File: src/rtl/instr_fetch_unit.sv
`default_nettype none
// ============================================================================
// Module   : instr_fetch_unit
// Purpose  : Instruction fetch stage of the 32-bit MIPS core. Owns the fetch
//            PC, issues word reads to instruction memory over a req/ack
//            handshake, buffers returned instructions together with their PC
//            in a small FIFO and presents them to decode over valid/ready.
//            A redirect from execute flushes the FIFO and restarts fetching
//            at the new target; an in-flight read is allowed to finish but
//            its data is thrown away.
// Ports    :
//   clk            in   clock, all state on rising edge
//   rst_n          in   asynchronous, active-low reset
//   redirect_valid in   one-cycle pulse: taken branch/jump
//   redirect_pc    in   redirect target (bits [1:0] ignored)
//   imem_req       out  read request (registered)
//   imem_addr      out  read address (registered, stable while imem_req)
//   imem_ack       in   read complete, imem_rdata valid this cycle
//   imem_rdata     in   instruction word
//   inst_valid     out  FIFO non-empty
//   inst_ready     in   decode accepts head entry
//   inst_data      out  head instruction
//   inst_pc        out  PC of head instruction
// Revision : 1.0 - initial release
// ============================================================================
module instr_fetch_unit #(
  parameter int                ADDR_W     = 32,
  parameter int                DATA_W     = 32,
  parameter int                FIFO_DEPTH = 2,
  parameter logic [ADDR_W-1:0] RESET_PC   = 32'h0000_0000
) (
  input  logic              clk,
  input  logic              rst_n,
  input  logic              redirect_valid,
  input  logic [ADDR_W-1:0] redirect_pc,
  output logic              imem_req,
  output logic [ADDR_W-1:0] imem_addr,
  input  logic              imem_ack,
  input  logic [DATA_W-1:0] imem_rdata,
  output logic              inst_valid,
  input  logic              inst_ready,
  output logic [DATA_W-1:0] inst_data,
  output logic [ADDR_W-1:0] inst_pc
);

  // --------------------------------------------------------------------------
  // Constants
  // --------------------------------------------------------------------------
  localparam int c_ptr_w = $clog2(FIFO_DEPTH);
  localparam int c_cnt_w = $clog2(FIFO_DEPTH + 1);

  localparam logic [c_cnt_w-1:0] c_depth      = c_cnt_w'(FIFO_DEPTH);
  localparam logic [c_cnt_w-1:0] c_cnt_one    = c_cnt_w'(1);
  localparam logic [c_ptr_w-1:0] c_ptr_one    = c_ptr_w'(1);
  localparam logic [ADDR_W-1:0]  c_word_bytes = ADDR_W'(4);
  localparam logic [ADDR_W-1:0]  c_align_mask = {{(ADDR_W-2){1'b1}}, 2'b00};

  // IDLE: no request outstanding
  // REQ : request outstanding, its data will be pushed
  // DROP: request outstanding, its data belongs to a redirected-away path
  typedef enum logic [1:0] {
    IDLE = 2'd0,
    REQ  = 2'd1,
    DROP = 2'd2
  } state_e;

  // --------------------------------------------------------------------------
  // State
  // --------------------------------------------------------------------------
  state_e              state_q,     state_d;
  logic [ADDR_W-1:0]   fetch_pc_q,  fetch_pc_d;
  logic                imem_req_q,  imem_req_d;
  logic [ADDR_W-1:0]   imem_addr_q, imem_addr_d;

  logic [c_cnt_w-1:0]  count_q,     count_d;
  logic [c_ptr_w-1:0]  rd_ptr_q,    rd_ptr_d;
  logic [c_ptr_w-1:0]  wr_ptr_q,    wr_ptr_d;
  logic [DATA_W-1:0]   data_mem_q [FIFO_DEPTH];
  logic [DATA_W-1:0]   data_mem_d [FIFO_DEPTH];
  logic [ADDR_W-1:0]   pc_mem_q   [FIFO_DEPTH];
  logic [ADDR_W-1:0]   pc_mem_d   [FIFO_DEPTH];

  // --------------------------------------------------------------------------
  // Handshake decode
  // --------------------------------------------------------------------------
  logic              w_complete;
  logic              w_push;
  logic              w_pop;
  logic              w_credit;
  logic [ADDR_W-1:0] w_redirect_target;

  assign w_complete        = imem_req_q && imem_ack;
  assign w_redirect_target = redirect_pc & c_align_mask;

  // A redirect cancels both sides of the FIFO in the same cycle: the
  // returning word is from the old path and the head is about to be flushed.
  assign w_push = (state_q == REQ) && w_complete && !redirect_valid;
  assign w_pop  = (count_q != '0) && inst_ready && !redirect_valid;

  // Credit is judged on the occupancy after this cycle's push/pop; since only
  // one request is ever outstanding, this guarantees room for its data.
  assign w_credit = (count_d < c_depth);

  // --------------------------------------------------------------------------
  // FIFO next-state
  // --------------------------------------------------------------------------
  always_comb begin
    count_d    = count_q;
    rd_ptr_d   = rd_ptr_q;
    wr_ptr_d   = wr_ptr_q;
    data_mem_d = data_mem_q;
    pc_mem_d   = pc_mem_q;

    if (redirect_valid) begin
      count_d  = '0;
      rd_ptr_d = '0;
      wr_ptr_d = '0;
    end else begin
      if (w_push) begin
        data_mem_d[wr_ptr_q] = imem_rdata;
        pc_mem_d[wr_ptr_q]   = imem_addr_q;
        wr_ptr_d             = wr_ptr_q + c_ptr_one;
      end
      if (w_pop) begin
        rd_ptr_d = rd_ptr_q + c_ptr_one;
      end
      case ({w_push, w_pop})
        2'b10:   count_d = count_q + c_cnt_one;
        2'b01:   count_d = count_q - c_cnt_one;
        default: count_d = count_q;
      endcase
    end
  end

  // --------------------------------------------------------------------------
  // Fetch FSM next-state
  // --------------------------------------------------------------------------
  always_comb begin
    state_d     = state_q;
    fetch_pc_d  = fetch_pc_q;
    imem_req_d  = imem_req_q;
    imem_addr_d = imem_addr_q;

    case (state_q)
      IDLE: begin
        if (redirect_valid) begin
          fetch_pc_d = w_redirect_target;
        end else if (w_credit) begin
          imem_req_d  = 1'b1;
          imem_addr_d = fetch_pc_q;
          fetch_pc_d  = fetch_pc_q + c_word_bytes;
          state_d     = REQ;
        end
      end

      REQ: begin
        if (redirect_valid) begin
          fetch_pc_d = w_redirect_target;
          if (w_complete) begin
            imem_req_d = 1'b0;
            state_d    = IDLE;
          end else begin
            // Request cannot be withdrawn; keep req/addr and discard later.
            state_d = DROP;
          end
        end else if (w_complete) begin
          if (w_credit) begin
            imem_addr_d = fetch_pc_q;
            fetch_pc_d  = fetch_pc_q + c_word_bytes;
          end else begin
            imem_req_d = 1'b0;
            state_d    = IDLE;
          end
        end
      end

      DROP: begin
        if (redirect_valid) begin
          fetch_pc_d = w_redirect_target;
        end
        // The stale request finishing frees the bus; fetching resumes from
        // fetch_pc (already holding the newest target) via IDLE.
        if (w_complete) begin
          imem_req_d = 1'b0;
          state_d    = IDLE;
        end
      end

      default: begin
        imem_req_d = 1'b0;
        state_d    = IDLE;
      end
    endcase
  end

  // --------------------------------------------------------------------------
  // Registers
  // --------------------------------------------------------------------------
  always_ff @(posedge clk or negedge rst_n) begin
    if (!rst_n) begin
      state_q     <= IDLE;
      fetch_pc_q  <= RESET_PC;
      imem_req_q  <= 1'b0;
      imem_addr_q <= RESET_PC;
      count_q     <= '0;
      rd_ptr_q    <= '0;
      wr_ptr_q    <= '0;
    end else begin
      state_q     <= state_d;
      fetch_pc_q  <= fetch_pc_d;
      imem_req_q  <= imem_req_d;
      imem_addr_q <= imem_addr_d;
      count_q     <= count_d;
      rd_ptr_q    <= rd_ptr_d;
      wr_ptr_q    <= wr_ptr_d;
    end
  end

  // Storage is reset so that inst_data/inst_pc read as zero out of reset.
  always_ff @(posedge clk or negedge rst_n) begin
    if (!rst_n) begin
      for (int i = 0; i < FIFO_DEPTH; i++) begin
        data_mem_q[i] <= '0;
        pc_mem_q[i]   <= '0;
      end
    end else begin
      for (int i = 0; i < FIFO_DEPTH; i++) begin
        data_mem_q[i] <= data_mem_d[i];
        pc_mem_q[i]   <= pc_mem_d[i];
      end
    end
  end

  // --------------------------------------------------------------------------
  // Outputs
  // --------------------------------------------------------------------------
  assign imem_req   = imem_req_q;
  assign imem_addr  = imem_addr_q;
  assign inst_valid = (count_q != '0);
  assign inst_data  = data_mem_q[rd_ptr_q];
  assign inst_pc    = pc_mem_q[rd_ptr_q];

endmodule
`default_nettype wire

File: config.mk
export PLATFORM = ihp-sg13g2
export DESIGN_NAME = instr_fetch_unit
export DESIGN_NICKNAME = d
export VERILOG_FILES = /design/src/rtl/instr_fetch_unit.sv
export SDC_FILE = /design/constraint.sdc
export NUM_CORES = 1
export LEC_CHECK = 0
export BUFFER_PORTS_ARGS = -buffer_cell sg13g2_buf_1
export CAP_MARGIN = 20
export CORE_AREA = 20 20 177 196
export CTS_BUF_LIST = sg13g2_buf_4
export DETAILED_ROUTE_END_ITERATION = 10
export DIE_AREA = 0 0 197 216
export GPL_TIMING_DRIVEN = 0
export PLACE_DENSITY = 0.84
export SLEW_MARGIN = 10
export SYNTH_ARGS = -nofsm -noshare
export SYNTH_HDL_FRONTEND = slang
export SYNTH_SLANG_ARGS = --single-unit
File: constraint.sdc
create_clock -name clk -period 2.5 [get_ports clk]
set_input_delay 0.5 -clock clk [delete_from_list [all_inputs] [get_ports clk]]
set_output_delay 0.5 -clock clk [all_outputs]
set_load 0.03 [all_outputs]
* Word-level counts from Yosys, hierarchy flattened
Cells that the tools add are included.
** Storage, ports and cells
- Register bits after elaboration :: 199
- Input bits :: 69
- Output and inout bits :: 98
- Logic and storage cells :: 95
** Cells by class
- Add/sub/neg operators :: 5
- Order comparisons :: 4
- Equal/unequal tests :: 12
- Multiplexer cells :: 42
- Bitwise gates (word level) :: 3
- Reductions and logical operators :: 18
** Operator list (count)
- 32-bit two-way mux :: 16
- 64-bit bitwise mux :: 2
- 32-bit one-hot mux with 3 select lines :: 1
- 32-bit one-hot mux with 2 select lines :: 1
- 32-bit by 3-bit adder with 32-bit output (second input constant) :: 1
- 32-bit demux with 1-bit select :: 1
- 2-bit two-way mux :: 8
- 2-bit inequality test (second input constant) :: 6
- 1-bit two-way mux :: 10
- 4-bit AND reduction :: 2
- 2-bit nonzero test :: 4
- 1-bit logical AND :: 6
- 3-bit inequality test (second input constant) :: 2
- 2-bit one-hot mux with 3 select lines :: 1
- 5-bit AND reduction :: 1
- 2-bit by 1-bit == test with 1-bit output (second input constant) :: 2
- 2-bit == test (second input constant) :: 2
- 2-bit greater-or-equal comparator (second input constant) :: 2
- 1-bit NOT with 2-bit output :: 2
- 2-bit one-hot mux with 2 select lines :: 1
- 1-bit one-hot mux with 3 select lines :: 1
- 3-bit AND reduction :: 1
- 3-bit nonzero test :: 1
- 1-bit adder (second input constant) :: 2
- other kinds (8) :: 8

* Depth between registers and ports, before layout
- Word-level depth :: 11
- Depth in mapped cells :: 9
- Mapped depth without buffers :: 6

* Least setup slack after synthesis
Ideal clock, no wire load.
- Path kind :: in2reg
- Start :: input imem_ack
- End :: register imem_addr_q[10], in the netlist imem_addr[10]
- Setup time :: 0.123 ns
- Data arrival time :: 1.396 ns
- Data required time :: 2.377 ns
- Path slack :: 0.981 ns
- Stages on the path :: 8
- Path buffers :: 2
- Path through :: and2_1 -> buf_1 -> a21oi_1 -> nor4_2 -> nor2_1 -> nand2_1 -> buf_4 -> mux2_1
** Between the ends
- Longest elaborated chain between the ends :: 11
- Elaborated cells between the ends (all ways) :: 15
- Those cells by class :: order compare (1); eq/ne (3); mux (7); reduce/logical (4)
** RTL lines
- from (decl) :: RTL line 38 : input logic imem_ack,
- 1-bit logical AND (*) :: RTL line 92 : assign w_complete = imem_req_q && imem_ack;
- 1-bit logical AND (2 in series) :: RTL line 97 : assign w_push = (state_q == REQ) && w_complete && !redirect_valid;
- 2-bit by 1-bit == test with 1-bit output / 2-bit == test (equally long branches) :: RTL line 127 : case ({w_push, w_pop})
- 2-bit one-hot mux with 2 select lines :: RTL line 127
- 2-bit two-way mux :: RTL line 114 : if (redirect_valid) begin
- 2-bit less-than comparator :: RTL line 102 : assign w_credit = (count_d < c_depth);
- 32-bit two-way mux (3 in series)
- 32-bit one-hot mux with 2 select lines
- to (signal assigned) :: RTL line 212 : imem_addr_q <= imem_addr_d;
- to (decl) :: RTL line 73 : logic [ADDR_W-1:0] imem_addr_q, imem_addr_d;
Every way passes the cells marked *; elsewhere a longest branch is shown, timed or not. The select of a mux whose other input is x is not followed.
A chain may end at the register's enable or synchronous reset.

* Worst setup path after layout
- Start :: register rd_ptr_q
- End :: output inst_data[26]
** Between the ends
- Longest elaborated chain between the ends :: 4
** RTL lines
- from (decl) :: RTL line 76 : logic [c_ptr_w-1:0] rd_ptr_q, rd_ptr_d;
- from (signal assigned) :: RTL line 214 : rd_ptr_q <= rd_ptr_d;
- 1-bit NOT with 2-bit output (not written as such) :: RTL line 240 : assign inst_data = data_mem_q[rd_ptr_q];
- 32-bit two-way mux (not written as such) (3 in series) :: RTL line 240
- to (decl) :: RTL line 42 : output logic [DATA_W-1:0] inst_data,
Every way passes these cells. The select of a mux whose other input is x is not followed.

==> reports/metrics.yaml <==
reg2reg_to: "imem_addr[14]"
hold_viol_final: 0
grt_use_total_pct: 9.99
start_util_pct: 60.2
endpoint_kind: "primary output"
ctsHtreeMaxLevel: 5
drt_wl_total_um: 32200
post-route-min-period_ns: 2.31
clock_skew_ns: 0.0135
drtIter0Drc: 276
ant_nets: 0
stdcell_area_mm2: 0.0184
grt_start_max_net_pins: 17
synthCells: 697
dp_cells: 930
drive_gt1_share_pct: 9.08
gp_congestion: 0.547
cts_tree: "built"
std_cell_rows: 45
synth_seq_cells: 191
routed_via_density: 6.39
violations: "fanout limit"
die_h_um: 216
pre_cts_ws_ns: 0.410
ys.flop_type: "dfrbpq_1"
slew_headroom_pct: 87.9
crit_path_cell_trace: "buf_1 -> buf_1 -> buf_1 -> buf_1 -> mux2_1 -> buf_1"
r2r_cells: 9
post_cts_resized: 0
die_width_um: 197
antenna-diode-count: 0
cp.arrival_ns: 1.81
status: "finished with violations"
powerDensity_mw_per_mm2: 592
netlist_area_mm2: 0.0160
critPathBufInv: 5
vias: 6267
overflow: 0
yosysSeqAreaShare_pct: 58.4
p_leak_uw: 0.625
criticalPathCategory: "flop to primary output"
dp_hpwl_um: 25200
area_growth_pct: 15.0
p_switching_uw: 2980
drt-pass1-iter-count: 4
stdcell_count: 980
pin_count: 167
layout_setup_ws_ns: 0.190
cp_max_fo: 8
max_cap_violations: 0
finalCritPeriodShare_pct: 92.4
slew_violations: 0
grt_pass1_vias: 6754
root_buffer: "buf_4"
place_area_mm2: 0.0177
slowest_delay_ns: 0.28
intPower_uw: 7920
wl_per_cell_um: 32.9
synth.avg_cell_area_um2: 23.0
p_sw_share_pct: 27.4
synth.distinct_cells: 31
finalSetupViolations: 0
port_buffers: 160
cp_common_cell: "buf_1"
cpMaxStageDelayCell: "buf_1"
p_seq_share_pct: 59.3
synth_warnings: 1
fp.coreArea_mm2: 0.0266
critPathLaunchType: "flop"
min_to: "data_mem_q[3]"
nNetsFinal: 1050
clkLatencyLatePin_ns: 0.41
max_slew.worst_pin.slew_ns: 0.302
cts_buffers: 49
min_delay_path_depth: 2
p_comb_share_pct: 27.6
grt_pass1_wl_um: 48900
clkTransAtPathRegs_ns: 0.04
fmax_ghz: 0.433
tap_cells: 0
crit_family: "buffers and inverters"
antenna_found_initial: 0
whs_ns: 0.298
reg2reg_from: "state_q[0]"
nFillCells: 1187
hp-class: "primary input to flop"
drv_fanout: 1
drc: 0
die_area_mm2: 0.0426
hold_path.startpoint: "imem_rdata[3]"
clockPowerShare_pct: 13.1
cts_buffer_depth: 3
cts-hold-fix-buffers: 0
cp.required_ns: 2.00
rsz0062_at_grt: "no"
r2r_slack_ns: 0.80
cts_sinks: 191
post-cts-setup-buffers: 0
ir_drop_v: 0.00654
[per-stage QoR]
| stage | power, uW | util [%] | TNS (ns) |
|---|---|---|---|
| 4_1_cts | 11000 | 69.2 | 0 |
| 6_report | 10900 | 69.2 | 0 |
| 5_1_grt | 11400 | 69.2 | 0 |
| 2_1_floorplan | 8470 | - | 0 |
| 3_3_place_gp | 9460 | 64.6 | -489.42 |
| 3_5_place_dp | 9550 | 66.5 | 0 |
[worst max-delay path by stage]
stage                         from             to  cells after the start
after floorplan           imem_ack  imem_addr[10]                      8
after global placement       rst_n     state_q[0]                      1
after detailed placement  imem_ack  imem_addr[13]                     10
after CTS                 rd_ptr_q     inst_pc[2]                      6
after global routing      rd_ptr_q  inst_data[24]                      6
final                     rd_ptr_q  inst_data[26]                      6
[placed cells by master, fill, tap and decap left out]
cell      instances
xor2_1            2
inv_1            21
nand4_1          11
xnor2_1           2
tielo             4
and2_1            6
dfrbpq_1        191
and3_2            1
a21o_1           10
nand3b_1          2
and4_1            4
buf_8             2
or3_1             1
nor2b_2           1
mux2_1          216
a22oi_1          16
nand2b_1          7
or2_1             5
nor3_2            4
a21oi_1          33
buf_2            20
nand3_1          16
nor4_2            2
buf_4            58
nor3_1            4
o21ai_1          46
nand2_1          24
nor2_2            1
and3_1            4
buf_1           257
nor2_1            9
[metal layers]
layer	track usage (%)	wire length, um	share of wire [%]	vias up
Metal1	-	-	-	3197
Metal2	24.5	16400	51	2920
Metal3	16.2	14700	46	150
Metal4	0.102	1060	3.3	0
Metal5	0	0	0	-
[cell usage after synthesis, types with 5 or more instances]
master | number | area share, %
a21o_1 | 10 | 0.79
a21oi_1 | 33 | 1.9
a22oi_1 | 16 | 1.1
and2_1 | 6 | 0.34
buf_1 | 27 | 1.2
buf_2 | 20 | 1.1
buf_4 | 9 | 0.82
dfrbpq_1 | 191 | 58
inv_1 | 20 | 0.68
mux2_1 | 216 | 24
nand2_1 | 24 | 1.1
nand2b_1 | 7 | 0.40
nand3_1 | 16 | 0.91
nand4_1 | 11 | 0.75
nor2_1 | 9 | 0.41
o21ai_1 | 46 | 2.6
or2_1 | 5 | 0.28
[area by class of cell]
cell class              count  area (um^2)  area share, %
clock inverters             1         5.44         0.0295
plain buffers              58          555           3.01
tie cells                   4         29.0          0.158
inverters                  20          109          0.591
multi-input cells         427         5990           32.5
clock buffers              49          711           3.86
flip-flops and latches    191         9360           50.8
repair buffers            230         1670           9.06
[registers in the layout, indices dropped and copies added, names as in the netlist]
register	count
wr_ptr_q	1
imem_addr	30
rd_ptr_q	1
count_q	2
imem_req	1
pc_mem_q	60
fetch_pc_q	30
data_mem_q	64
state_q	2
[power by group through the flow]
stage	logic, uW	registers [uW]	clock network (uW)
2_1_floorplan	1970	6500	0
3_3_place_gp	2930	6530	0
3_5_place_dp	3040	6520	0
4_1_cts	3050	6460	1440
5_1_grt	3240	6570	1560
6_report	3010	6460	1430
[kinds of logic after synthesis]
| logic type | count (synthesis) | synth area share [%] |
|---|---|---|
| AND/OR/NAND/NOR | 102 | 6.22 |
| flip-flops | 191 | 58.4 |
| AO/OA/AOI/OAI | 105 | 6.35 |
| multiplexers | 216 | 24.5 |
| XOR/XNOR | 4 | 0.362 |
| buffers and inverters | 78 | 4.15 |
| other | 1 | 0.0453 |
Note: power is estimated with default switching activity, not from simulation.
